## src/rtl/bus_arb_pkg.sv

```systemverilog
// Shared types and defaults for the CPU/DMA bus arbiter.
package bus_arb_pkg;

  typedef enum logic {
    CPU_OWN   = 1'b0,
    DMA_BURST = 1'b1
  } arb_state_t;

  localparam int DEF_MAX_BURST    = 4;
  localparam int DEF_STARVE_LIMIT = 8;

  // Bits needed to hold every value from 0 up to and including limit.
  function automatic int cnt_width(input int limit);
    return (limit < 1) ? 1 : $clog2(limit + 1);
  endfunction

endpackage

```

## src/rtl/sat_counter.sv

```systemverilog
// Up-counter that stops at LIMIT; clear has priority over increment.
module sat_counter #(
  parameter int WIDTH = 4,
  parameter int LIMIT = 8
) (
  input  logic             clk,
  input  logic             reset,
  input  logic             inc,
  input  logic             clr,
  output logic [WIDTH-1:0] count,
  output logic             sat
);

  assign sat = (count == WIDTH'(LIMIT));

  // Count register: async clear on reset, sync clear, saturating increment.
  always_ff @(posedge clk or negedge reset) begin
    if (!reset) begin
      count <= '0;
    end else if (clr) begin
      count <= '0;
    end else if (inc && !sat) begin
      count <= count + 1'b1;
    end
  end

endmodule

```

## src/rtl/bus_arbiter.sv

```systemverilog
// Single-port memory arbiter between a CPU MEM stage and a bursting DMA engine.
module bus_arbiter
  import bus_arb_pkg::*;
#(
  parameter int MAX_BURST    = DEF_MAX_BURST,
  parameter int STARVE_LIMIT = DEF_STARVE_LIMIT
) (
  input  logic        clk,
  input  logic        reset,
  input  logic        cpu_req,
  input  logic        cpu_wr,
  input  logic [31:0] cpu_addr,
  input  logic [31:0] cpu_wdata,
  output logic [31:0] cpu_rdata,
  output logic        cpu_stall,
  input  logic        dma_req,
  input  logic        dma_wr,
  input  logic [31:0] dma_addr,
  input  logic [31:0] dma_wdata,
  output logic        dma_gnt,
  output logic [31:0] dma_rdata,
  output logic        dma_rvalid,
  output logic        mem_rd,
  output logic        mem_wr,
  output logic [31:0] mem_addr,
  output logic [31:0] mem_wdata,
  input  logic [31:0] mem_rdata
);

  localparam int BEAT_W   = cnt_width(MAX_BURST - 1);
  localparam int STARVE_W = cnt_width(STARVE_LIMIT);

  arb_state_t state, next_state;

  logic [STARVE_W-1:0] starve_cnt;
  logic                starve_sat;
  logic                starve_last;
  logic                starve_inc, starve_clr;
  logic [BEAT_W-1:0]   beat_cnt;
  logic                beat_sat;
  logic                beat_inc, beat_clr;
  logic                dma_read_beat;
  logic                unused_beat_bits;

  // The burst length is tracked through the saturation flag alone.
  assign unused_beat_bits = ^beat_cnt;

  // A contention cycle won by the CPU at count LIMIT-1 is its last win;
  // DMA takes the bus at the following edge.
  assign starve_last = (starve_cnt == STARVE_W'(STARVE_LIMIT - 1));

  assign starve_inc = (state == CPU_OWN) && cpu_req && dma_req;
  assign starve_clr = !dma_req || (next_state == DMA_BURST);
  assign beat_inc   = (state == DMA_BURST) && dma_req;
  assign beat_clr   = (next_state == CPU_OWN);

  assign dma_read_beat = (state == DMA_BURST) && dma_req && !dma_wr;

  sat_counter #(
    .WIDTH (STARVE_W),
    .LIMIT (STARVE_LIMIT)
  ) u_starve_cnt (
    .clk   (clk),
    .reset (reset),
    .inc   (starve_inc),
    .clr   (starve_clr),
    .count (starve_cnt),
    .sat   (starve_sat)
  );

  sat_counter #(
    .WIDTH (BEAT_W),
    .LIMIT (MAX_BURST - 1)
  ) u_beat_cnt (
    .clk   (clk),
    .reset (reset),
    .inc   (beat_inc),
    .clr   (beat_clr),
    .count (beat_cnt),
    .sat   (beat_sat)
  );

  // Bus owner register; reset hands the bus back to the CPU immediately.
  always_ff @(posedge clk or negedge reset) begin
    if (!reset) begin
      state <= CPU_OWN;
    end else begin
      state <= next_state;
    end
  end

  // Ownership decision: DMA enters when the CPU is idle or starving it,
  // leaves after its last beat or as soon as it stops requesting.
  always_comb begin
    next_state = state;
    unique case (state)
      CPU_OWN: begin
        if (dma_req && (!cpu_req || starve_sat || starve_last)) begin
          next_state = DMA_BURST;
        end
      end
      DMA_BURST: begin
        if (!dma_req || beat_sat) begin
          next_state = CPU_OWN;
        end
      end
    endcase
  end

  // Memory mux and handshake outputs; everything is held at 0 during reset.
  always_comb begin
    mem_rd    = 1'b0;
    mem_wr    = 1'b0;
    mem_addr  = '0;
    mem_wdata = '0;
    cpu_rdata = '0;
    cpu_stall = 1'b0;
    dma_gnt   = 1'b0;
    if (reset) begin
      unique case (state)
        CPU_OWN: begin
          if (cpu_req) begin
            mem_rd    = !cpu_wr;
            mem_wr    = cpu_wr;
            mem_addr  = cpu_addr;
            mem_wdata = cpu_wdata;
            cpu_rdata = mem_rdata;
          end
        end
        DMA_BURST: begin
          cpu_stall = cpu_req;
          dma_gnt   = dma_req;
          if (dma_req) begin
            mem_rd    = !dma_wr;
            mem_wr    = dma_wr;
            mem_addr  = dma_addr;
            mem_wdata = dma_wdata;
          end
        end
      endcase
    end
  end

  // DMA read return path: capture the beat's data and flag it for one cycle.
  always_ff @(posedge clk or negedge reset) begin
    if (!reset) begin
      dma_rvalid <= 1'b0;
      dma_rdata  <= '0;
    end else begin
      dma_rvalid <= dma_read_beat;
      if (dma_read_beat) begin
        dma_rdata <= mem_rdata;
      end
    end
  end

endmodule
```

## config.mk

```make
export PLATFORM = ihp-sg13g2
export DESIGN_NAME = bus_arbiter
export DESIGN_NICKNAME = d
export VERILOG_FILES = /design/src/rtl/bus_arb_pkg.sv /design/src/rtl/sat_counter.sv /design/src/rtl/bus_arbiter.sv
export SDC_FILE = /design/constraint.sdc
export NUM_CORES = 1
export LEC_CHECK = 0
export ABC_AREA = 1
export BUFFER_PORTS_ARGS = -buffer_cell sg13g2_buf_2
export CORE_AREA = 25 25 122 163
export CTS_BUF_LIST = sg13g2_buf_8
export DETAILED_ROUTE_END_ITERATION = 8
export DIE_AREA = 0 0 147 188
export GPL_TIMING_DRIVEN = 0
export PLACE_DENSITY = 0.81
export SYNTH_ARGS = -nofsm -noshare
export SYNTH_HDL_FRONTEND = slang
export SYNTH_SLANG_ARGS = --single-unit
export TNS_END_PERCENT = 100
```

## constraint.sdc

```tcl
create_clock -name clk -period 0.9 [get_ports clk]
set_input_delay 0.045 -clock clk [delete_from_list [all_inputs] [get_ports clk]]
set_output_delay 0.045 -clock clk [all_outputs]
set_load 0.005 [all_outputs]
```

; Yosys cells after proc, flatten, opt, wreduce, memory -nomap -nowiden
; Cells that the tools add are included.
; Widths: inputs -> output; s select.
[totals]
reg_bits = 40
in_bits = 166
out_inout_bits = 133
wordCells = 60
[op_classes]
add_sub_neg = 2
eq_ne = 4
n_mux = 30
bitwise_logic = 1
n_reduce_logical = 18
[ops]
columns = op, count
row1 = $mux 32, 9
row2 = $pmux 32 s2, 2
row3 = $mux 1, 12
row4 = $mux 4, 2
row5 = $logic_and 1x1->1, 7
row6 = $logic_not 1->1, 6
row7 = $pmux 1 s2, 3
row8 = $add 4x1->4 const B, 1
row9 = $eq 4x3->1 const B, 1
row10 = $eq 4x4->1 const B, 1
row11 = $logic_or 1x1->1, 4
row12 = $mux 2, 2
row13 = $add 2x1->2 const B, 1
row14 = $eq 2x2->1 const B, 1
row15 = $ne 2x1->1 const B, 1
row16 = $reduce_bool 2->1, 1
row17 = $not 1->1, 1

; Logic depth before layout (Yosys ltp)
; Gate-level depths: netlist of the first run.
[depth]
depth_word = 8
ltp_mapped = 7
mapped_depth_nobuf = 7

; Cells and area by module
; From an unflattened synthesis of the first run, not the netlist that was laid out.
[unflattened]
hier_cells = 442
hier_area_um2 = 5051.3
[by_module_without_submodules]
columns = mod, n_inst, cells_per_inst, area_per_inst_um2, seq_area_each_um2
row1 = bus_arbiter, 1, 407, 4501.5, 1665.6
row2 = sat_counter (u_starve_cnt), 1, 21, 350.2, 196.0
row3 = sat_counter (u_beat_cnt), 1, 14, 199.6, 98.0

; Worst setup path after synthesis of the first run
; OpenSTA, ideal clock, no wires.
[synth_path]
path_kind = reg2reg
start = register u_starve_cnt.count[0]
end = register u_starve_cnt.count[0]
arrival_ns = 0.647
required_time_ns = 0.774
slack_ns = 0.127
stages_incl_launch_ff = 7
synth_period_minus_slack_ns = 0.773
cell_sequence = dfrbpq_1 -> nor2_2 -> nand2_2 -> nand3_1 -> nand2_2 -> nand3_1 -> nor2_1
[synth_via]
elab_chain_len = 8
word_cells_on_any_way = 14
[synth_lines]
columns = element, line
row1 = from (decl), sat_counter.sv:10  ; output logic [WIDTH-1:0] count,
row2 = from (signal assigned), sat_counter.sv:23  ; count <= count + 1'b1;
row3 = $eq 4x4->1, sat_counter.sv:14  ; assign sat = (count == WIDTH'(LIMIT));
row4 = $logic_or 1x1->1 (2 in series), bus_arbiter.sv:98  ; if (dma_req && (!cpu_req || starve_sat || starve_last)) begin
row5 = $logic_and 1x1->1, bus_arbiter.sv:98
row6 = $mux 1, bus_arbiter.sv:98
row7 = $pmux 1 s2, bus_arbiter.sv:96  ; unique case (state)
row8 = $logic_or 1x1->1, bus_arbiter.sv:53  ; assign starve_clr = !dma_req || (next_state == DMA_BURST);
row9 = $mux 4 or $reduce_bool 2->1 (tied branches), --
; Several ways; a longest one is shown, not always the timed one. The select of a mux whose other input is x is not followed.
; A chain may end at the register's enable or synchronous reset.

; Worst setup path after layout of the first run
[layout_path]
start = input port reset
end = output port mem_addr[25]
[layout_via]
elab_chain_len = 1
[layout_lines]
columns = element, line
row1 = from (decl), bus_arbiter.sv:9  ; input logic reset,
row2 = $mux 32, bus_arbiter.sv:119  ; if (reset) begin
row3 = to (decl), bus_arbiter.sv:25  ; output logic [31:0] mem_addr,
; Every way passes these cells.

==> results of run 1 <==
-- cells in the mapped netlist --
cell type and n:
inv_1 101, nand2_1 72, buf_1 1, nor2_1 71, nor2b_1 2, o21ai_1 66, buf_2 12, xor2_1 2
buf_8 7, nor2_2 5, nand4_1 2, a21oi_1 35, dfrbpq_1 40, nand2_2 4, nand3_1 5, buf_4 4
inv_2 3, xnor2_1 2
-- kinds of logic (layout without fill, tap and decap cells) --
kind of cell / after synthesis / count (layout) / share of synthesized area (%)
and+or+nand+nor: 161 / 161 / 24.1
xor gates and xnor gates: 4 / 4 / 1.15
DFF: 40 / 40 / 38.7
buffers and inverters: 128 / 503 / 18.0
AOI/OAI and AO/OA: 101 / 101 / 18.1
-- timing repair --
action,in CTS,in global routing
resized for setup,195,63
hold endpoints to repair,0,0
setup endpoints to repair,143,134
pin swaps,14,5
setup buffers,22,22
-- power groups by stage --
| stage | sequential, µW | clock (µW) | combinational (µW) |
|---|---|---|---|
| floorplan | 3130 | 0 | 499 |
| global placement | 3130 | 0 | 1420 |
| detailed placement | 3130 | 0 | 1510 |
| CTS | 3160 | 1190 | 1870 |
| global route | 3230 | 1290 | 2270 |
| finish | 3210 | 1240 | 2130 |
-- sequential cells by signal, indices dropped and copies added (netlist names) --
signal and cells:
dma_rvalid 1, state 1, u_starve_cnt.count 4, dma_rdata 32, u_beat_cnt.count 2
-- per-stage QoR --
step                      std cells  power (µW)  hold slack (ps)  cell area (µm²)  utilization (%)
after floorplan                 434        3620              142             5070                -
after global placement          732        4550              225             7770             59.2
after detailed placement        763        4640              229             7990             60.9
after CTS                       788        6210             53.8             9670             73.7
after global routing            809        6800             74.1            10200             78.1
final                           809        6580             72.4            10200             78.1
-- worst min-delay path, delay by kind of cell --
kind	cells	cell delay, ps
compound gates	1	60
buf+inv	2	110
-- per-layer routing --
metal / wire length, µm / vias up / part of all wire (%) / global-route usage (%)
Metal5: 14 / - / 0.050 / 0
Metal4: 2670 / 2 / 9.5 / 0.572
Metal3: 11800 / 351 / 42 / 17.2
Metal2: 13700 / 2202 / 49 / 30.5
Metal1: - / 2099 / - / -
-- cell type report --
| type | instances | area [µm²] |
|---|---|---|
| Fill cell | 480 | 2880 |
| Sequential cell | 40 | 1970 |
| Timing Repair Buffer | 369 | 4270 |
| Clock buffer | 9 | 212 |
| Multi-Input combinational cell | 266 | 2650 |
| Buffer | 21 | 575 |
| Inverter | 104 | 581 |
-- worst max-delay path by stage --
stage                     startpoint                    end  slack (ps)  depth (start not counted)
3_3_place_gp                   reset          cpu_rdata[26]        -410                          8
2_1_floorplan  u_starve_cnt.count[0]  u_starve_cnt.count[0]         130                          6
6_report                       reset           mem_addr[25]        -260                         11
4_1_cts                        state          mem_wdata[30]        -210                          9
5_1_grt                        reset           mem_addr[13]        -300                         12
3_5_place_dp                   reset          mem_wdata[30]        -880                         13
==> run summary, run 1 <==
outcome -> complete, but fails checks
failing checks -> negative setup slack
post-synth cell types -> 18
most used cell, CP -> buf_2
fin. max-slew vios -> 0
Logic pwr share -> 32.4%
setup violators final -> 136
startpoint types -> primary input
Remaining DRCs -> 0
first-pass GRT wire length -> 34400 µm
switch share -> 26.4%
CTS tree -> built
Critical Path RT -> 850 ps
Fmax -> 864 MHz
GR Util All Layers -> 11.7%
Final ANT Viol Nets -> 0
H-tree levels -> 3
max cap viols -> 0
CTS root buf -> buf_8
port buffer count -> 298
pin count of the biggest net entering global routing -> 9
Cell Rows -> 36
first-pass iteration count of the detailed router -> 4
VDD IR-drop max -> 0.0125 V
initial antenna violation count -> 0
setup TNS -> -20300 ps
Largest stage delay, worst path -> 140 ps
worst r2r src -> state
syn avg cell area -> 11.7 µm²
share of cells above drive strength 1 -> 62.2%
Post-layout nets -> 977
WL per Instance -> 34.8 µm
Die W -> 147 µm
Crit path buffers/inverters -> 8
hold_sp -> mem_rdata[26]
CTS Buf Count -> 9
Ant. Diodes -> 0
Crit Path Category -> primary input to output pin
top cells by area, synth -> dfrbpq_1 39%, o21ai_1 12%, inv_1 11%
synthesized netlist cell count -> 434
r2r endpoint -> dma_rdata[30]
FF+latch count, synth -> 40
time the worst path needs with I/O delays and setup -> 1160 ps
max-fanout violation count -> 0
Cell Chain, Critical Path -> buf_2 -> buf_8 -> buf_4 -> inv_1 -> nor2_2 -> buf_2 -> buf_8 -> buf_16 -> nand2_2 -> o21ai_1 -> buf_2
# IOs -> 299
post-synth top area share -> 38.7%
Post-DP HPWL -> 19200 µm
pwr/cell area -> 642 nW/µm²
area grow syn2layout -> 102%
leak pwr -> 0.318 µW
Rel. slew slack -> 89.7%
Vert. Die Dim -> 188 µm
grt ovf -> 0
clock power share -> 18.8%
RSZ-0062 raised after global routing -> true
reg2reg path depth -> 10
Core Footprint -> 13100 µm²
final setup margin -> -257 ps
critical-path maximum fanout -> 8
Hold Path Depth -> 3
hold worst-path end -> dma_rdata[26]
most common cell after layout, fill and taps aside -> buf_2
sequential area share after synthesis -> 38.7%
hold_buf cts -> 0
measured slew at the worst slew-check pin -> 258 ps
crit share post-route -> 129%
initial DRC count -> 433
Synthesized Nets -> 600
synthesized area -> 5070 µm²
post-synth top area cell -> dfrbpq_1
Power Internal -> 4840 µW
P_sw -> 1740 µW
skew final -> 5.62 ps
slowest cell on the critical path -> buf_2
dpl ws -> -876 ps
Via density -> 5.75
WP data arrival -> 1110 ps
sequential share of power -> 48.8%
vias -> 4654
Worst-Skew Late Latency -> 180 ps
maximum root-to-sink buffer count -> 2
Synth warnings -> 1
vias in the first global route -> 4057
most frequent cells in the layout -> 306 x buf_2, 100 x inv_1, 66 x o21ai_1
Top Family by Delay on Critical Path -> buffers and inverters
Starting Density -> 38.6%
Crit. End Element -> output pin
Placer Congestion -> 0.646
worst min-delay path category -> primary input to flip-flop
Die Area -> 27600 µm²
CTS clock-pin slew for the worst setup and hold paths -> 30 ps
final WL -> 28100 µm
clock sinks -> 40
worst reg-to-reg setup slack -> -250 ps
Hold Fails Final Rpt -> 0
Tapcells -> 0
Note: power is estimated with default switching activity, not from simulation.
==> inputs of run 2 (changes only) <==
Settings changed: ABC_AREA 1 to unset, CORE_AREA 25 25 122 163 to 25 25 116 154, DIE_AREA 0 0 147 188 to 0 0 141 179, PLACE_DENSITY 0.81 to 0.88.
Clock period 0.9 ns to 1.4 ns, I/O delays scaled along.
==> run summary, run 2 <==
Rel. slew slack -> 90.0%
startpoint types -> flip-flop
Hold Path Depth -> 2
pin count of the biggest net entering global routing -> 9
Metal4 wire length -> 1190 µm
Worst-Skew Late Latency -> 170 ps
Remaining DRCs -> 0
CTS clock-pin slew for the worst setup and hold paths -> 30 ps
worst r2r src -> state
Post-Place Cells -> 621
Placer Congestion -> 0.723
reg2reg path depth -> 7
setup violators final -> 0
largest family of logic cells by synthesized area -> compound AO/OA/AOI/OAI gates
post-synthesis compound-gate area fraction -> 16.7%
Final ANT Viol Nets -> 0
Core Footprint -> 11300 µm²
worst reg-to-reg setup slack -> 120 ps
max-fanout violation count -> 0
Starting Density -> 41.5%
Commonest cells post-synth -> 69 x inv_1, 66 x a22oi_1, 40 x dfrbpq_1
Synth warnings -> 1
grt ovf -> 0
Regs by FF count -> dma_rdata (32), u_starve_cnt.count (4), u_beat_cnt.count (2)
outcome -> completed
WP data arrival -> 1220 ps
synthesized area -> 4670 µm²
FF+latch count, synth -> 40
FILL cells -> 521
Critical Path RT -> 1330 ps
final WL -> 22000 µm
WL per Instance -> 34.8 µm
post-synth top area share -> 41.9%
measured slew at the worst slew-check pin -> 251 ps
RSZ-0062 raised after global routing -> false
Multi-input gate area -> 1940 µm²
Synthesized Nets -> 462
wl on Metal2 -> 9730 µm
skew final -> 1.32 ps
Ant. Diodes -> 0
dpl ws -> -295 ps
time the worst path needs with I/O delays and setup -> 1290 ps
slowest cell on the critical path -> dfrbpq_2
Hold Fails Final Rpt -> 0
dominant cell by count in the synthesized netlist -> inv_1
worst min-delay path category -> primary input to flip-flop
Vert. Die Dim -> 179 µm
vias in the first global route -> 3412
critical path depth -> 8
Setup crit end -> mem_addr[12]
Largest register FFs -> 32
hold_sp -> dma_req
fin. max-slew vios -> 0
Routed Metal3 length -> 11000 µm
first-pass GRT wire length -> 29500 µm
Simple-Gate Fraction of Synth Area -> 11.1%
Post-DP HPWL -> 19400 µm
mux contribution to synthesized area -> 12.4%
share of cells above drive strength 1 -> 53.7%
Top Family by Delay on Critical Path -> buffers and inverters
Crit path buffers/inverters -> 6
Largest stage delay, worst path -> 200 ps
CTS root buf -> buf_8
maximum root-to-sink buffer count -> 2
Crit. End Element -> output pin
VDD IR-drop max -> 0.00289 V
max cap viols -> 0
top cells by area, synth -> dfrbpq_1 42%, a22oi_1 15%, mux2_1 12%
vias -> 3419
worst setup path start -> state
port buffer count -> 298
final setup margin -> 106 ps
Cell Chain, Critical Path -> and3_1 -> buf_1 -> buf_4 -> buf_2 -> buf_4 -> a22oi_1 -> inv_1 -> buf_2
area grow syn2layout -> 67.9%
Die W -> 141 µm
r2r endpoint -> dma_rdata[30]
synthesized netlist cell count -> 296
Post-layout nets -> 799
Cell Rows -> 33
XOR/XNOR Fraction of Synth Area -> 1.24%
post-synth top area cell -> dfrbpq_1
H-tree levels -> 3
most frequent cells in the layout -> 306 x buf_2, 69 x inv_1, 66 x a22oi_1
clock sinks -> 40
Via density -> 5.42
initial DRC count -> 258
Crit Path Category -> flip-flop to output pin
Die Area -> 25200 µm²
GR Util All Layers -> 11.5%
crit share post-route -> 92.4%
pwr/cell area -> 438 nW/µm²
Synth Flop Type -> dfrbpq_1
Tapcells -> 0
final cell count without fillers -> 631
Core Util, Final -> 69.7%
Reg with most FFs -> dma_rdata
critical-path maximum fanout -> 8
# IOs -> 299
Fmax -> 773 MHz
most common cell after layout, fill and taps aside -> buf_2
initial antenna violation count -> 0
Register Area -> 1960 µm²
sequential area share after synthesis -> 41.9%
syn avg cell area -> 15.8 µm²
CTS Buf Count -> 9
first-pass iteration count of the detailed router -> 5
CTS tree -> built
leak pwr -> 0.290 µW
post-synth cell types -> 25
[run 2: metrics by stage]
step	setup TNS [ps]	hold slack [ps]	instance area, µm²	total power [µW]
3_3_place_gp	-157	243	7380	2630
4_1_cts	0	61.1	7810	3450
5_1_grt	0	64.4	7850	3580
2_1_floorplan	0	157	4670	2140
3_5_place_dp	-9710	242	7570	2680
6_report	0	69.5	7850	3440
[run 2: report_power, final]
part | internal, µW | switching [µW]
logic | 475 | 333
registers | 1800 | 69.8
clock network | 471 | 287
total | 2750 | 689
[run 2: cell families after synthesis]
| group | after synthesis |
|---|---|
| buffers and inverters | 92 |
| XOR/XNOR | 4 |
| multiplexers | 32 |
| flip-flops | 40 |
| AO/OA/AOI/OAI | 72 |
| AND/OR/NAND/NOR | 56 |
[run 2: worst min-delay path by stage]
stage / slack [ps] / to
global placement: 240 / state
detailed placement: 240 / state
floorplan: 160 / state
global route: 60 / state
finish: 70 / state
CTS: 60 / state
[run 2: cell type report]
class / count / share of cell area (%)
Inverter: 69 / 4.79
Clock buffer: 9 / 2.70
Timing Repair Buffer: 327 / 37.8
Sequential cell: 40 / 25.0
Multi-Input combinational cell: 164 / 24.7
Buffer: 22 / 5.06
[run 2: per-layer routing]
metal / global-route usage (%) / vias up / part of all wire (%)
Metal1: - / 1696 / -
Metal2: 26.1 / 1542 / 44
Metal3: 20.1 / 177 / 50
Metal4: 0.373 / 4 / 5.4
Metal5: 0 / - / 0.19
[run 2: what timing repair did]
| action | 4_1_cts | 5_1_grt |
|---|---|---|
| setup endpoints to repair | 50 | 40 |
| gates resized for setup | 9 | 9 |
| setup buffers | 1 | 2 |
| cloned | 0 | 0 |
| pin swaps | 0 | 0 |
| hold buffers | 0 | 0 |
==> inputs of run 3 (changes only) <==
--- a/config.mk
+++ b/config.mk
@@ -7,7 +7,7 @@
 export LEC_CHECK = 0
-export BUFFER_PORTS_ARGS = -buffer_cell sg13g2_buf_2
-export CORE_AREA = 25 25 116 154
+export BUFFER_PORTS_ARGS = -buffer_cell sg13g2_buf_4
+export CORE_AREA = 30 30 121 159
 export CTS_BUF_LIST = sg13g2_buf_8
 export DETAILED_ROUTE_END_ITERATION = 8
-export DIE_AREA = 0 0 141 179
+export DIE_AREA = 0 0 151 189
 export GPL_TIMING_DRIVEN = 0
--- a/constraint.sdc
+++ b/constraint.sdc
@@ -3,2 +3,2 @@
 set_output_delay 0.07 -clock clk [all_outputs]
-set_load 0.005 [all_outputs]
+set_load 0.01 [all_outputs]
==> run summary, run 3 (same netlist as run 2, synthesis figures left out) <==
outcome -> completed
CTS tree -> built
initial antenna violation count -> 0
Die Area -> 28500 µm²
FILL cells -> 451
# IOs -> 299
worst min-delay path category -> primary input to flip-flop
crit share post-route -> 93.8%
Crit Path Category -> flip-flop to output pin
Rel. slew slack -> 90.2%
final cell count without fillers -> 632
Via density -> 5.35
final WL -> 24500 µm
most frequent cells in the layout -> 309 x buf_4, 69 x inv_1, 66 x a22oi_1
Placer Congestion -> 0.669
switch share -> 20.8%
area grow syn2layout -> 103%
sequential share of power -> 49.8%
clock sinks -> 40
first-pass iteration count of the detailed router -> 4
port buffer count -> 298
Starting Density -> 40.1%
CTS root buf -> buf_8
RSZ-0062 raised after global routing -> false
Post-Place Cells -> 622
Crit. End Element -> output pin
GR Util All Layers -> 11.4%
initial DRC count -> 193
fin. max-slew vios -> 0
max-fanout violation count -> 0
worst reg-to-reg setup slack -> 150 ps
Final ANT Viol Nets -> 0
Logic pwr share -> 30.1%
Vert. Die Dim -> 189 µm
CTS Buf Count -> 9
Fmax -> 761 MHz
clock power share -> 20.0%
vias -> 3384
leak pwr -> 0.256 µW
Reg with most FFs -> dma_rdata
P_sw -> 788 µW
maximum root-to-sink buffer count -> 2
startpoint types -> flip-flop
WP data arrival -> 1240 ps
H-tree levels -> 3
Power Internal -> 2990 µW
Post-layout nets -> 800
grt ovf -> 0
most common cell after layout, fill and taps aside -> buf_4
Pwr Total -> 3780 µW
Die W -> 151 µm
Post-DP HPWL -> 22200 µm
Core Footprint -> 11700 µm²
CTS clock-pin slew for the worst setup and hold paths -> 30 ps
first-pass GRT wire length -> 32500 µm
VDD IR-drop max -> 0.00298 V
time the worst path needs with I/O delays and setup -> 1310 ps
Tapcells -> 0
pwr/cell area -> 398 nW/µm²
Cell Rows -> 34
vias in the first global route -> 3544
Worst-Skew Late Latency -> 170 ps
max cap viols -> 0
Regs by FF count -> dma_rdata (32), u_starve_cnt.count (4), u_beat_cnt.count (2)
Critical Path RT -> 1330 ps
Ant. Diodes -> 0
skew final -> 1.87 ps
measured slew at the worst slew-check pin -> 247 ps
Hold Fails Final Rpt -> 0
setup violators final -> 0
Largest register FFs -> 32
Remaining DRCs -> 0
setup TNS -> 0 ps
critical-path maximum fanout -> 8
pin count of the biggest net entering global routing -> 9
WL per Instance -> 38.7 µm
share of cells above drive strength 1 -> 54.0%
==> run 3: cell count changes in the layout (fill, tap and decap cells not counted), sizes merged <==
cell | previous run | this run
buf | 358 | 359
==> run 3: layout make-up <==
type	count	area, µm²	area share, %
timing repair buffer	328	4620	48.6
clock buffer	9	212	2.23
sequential	40	1960	20.6
buffer	22	394	4.14
inverter	69	376	3.95
multi-input combinational	164	1940	20.4
==> run 3: critical path, cell delays in order (launching register included) <==
cell and delay, ps:
dfrbpq_2 210, nor2b_2 70, and2_1 120, buf_8 100, buf_16 70, buf_4 120
buf_8 90, buf_4 100, and2_1 100, buf_4 90
==> run 3: final timing paths <==
| kind | startpoint | end | cells past startpoint |
|---|---|---|---|
| worst max-delay path | state | cpu_rdata[27] | 9 |
| worst min-delay path | dma_req | state | 2 |
| worst max register to register | state | dma_rdata[13] | 6 |
| worst min register to register | dma_rdata[0] | dma_rdata[0] | 1 |
| max in group asynchronous | reset | dma_rdata[5] | 3 |
| min in group asynchronous | reset | dma_rdata[26] | 1 |
==> run 3: layer usage <==
layer / wire length (µm) / track usage (%)
Metal5: 96 / 0
Metal4: 639 / 0.443
Metal2: 11200 / 24.8
Metal3: 12500 / 20.5
==> run 3: what timing repair did <==
| item | 4_1_cts | 5_1_grt |
|---|---|---|
| resized for setup | 16 | 6 |
| setup endpoints to repair | 75 | 50 |
| setup buffers | 1 | 2 |
| hold buffers | 0 | 0 |
==> run 3: through the flow <==
| stage | area [µm²] | utilization (%) | setup WS [ps] | hold slack [ps] |
|---|---|---|---|---|
| final | 9500 | 81.5 | 86.1 | 58.2 |
| after global routing | 9500 | 81.5 | 5.22 | 49.1 |
| after CTS | 9460 | 81.2 | 17.6 | 50.7 |
| after detailed placement | 9200 | 78.9 | -293 | 233 |
| after global placement | 9000 | 77.2 | 126 | 232 |
| after floorplan | 4670 | - | 503 | 157 |
==> run 3: power groups by stage <==
stage	logic (µW)	registers, µW	clock network, µW
floorplan	291	1910	0
global placement	1090	1880	0
detailed placement	1120	1890	0
CTS	1140	1880	769
global route	1200	1900	804
finish	1140	1880	757
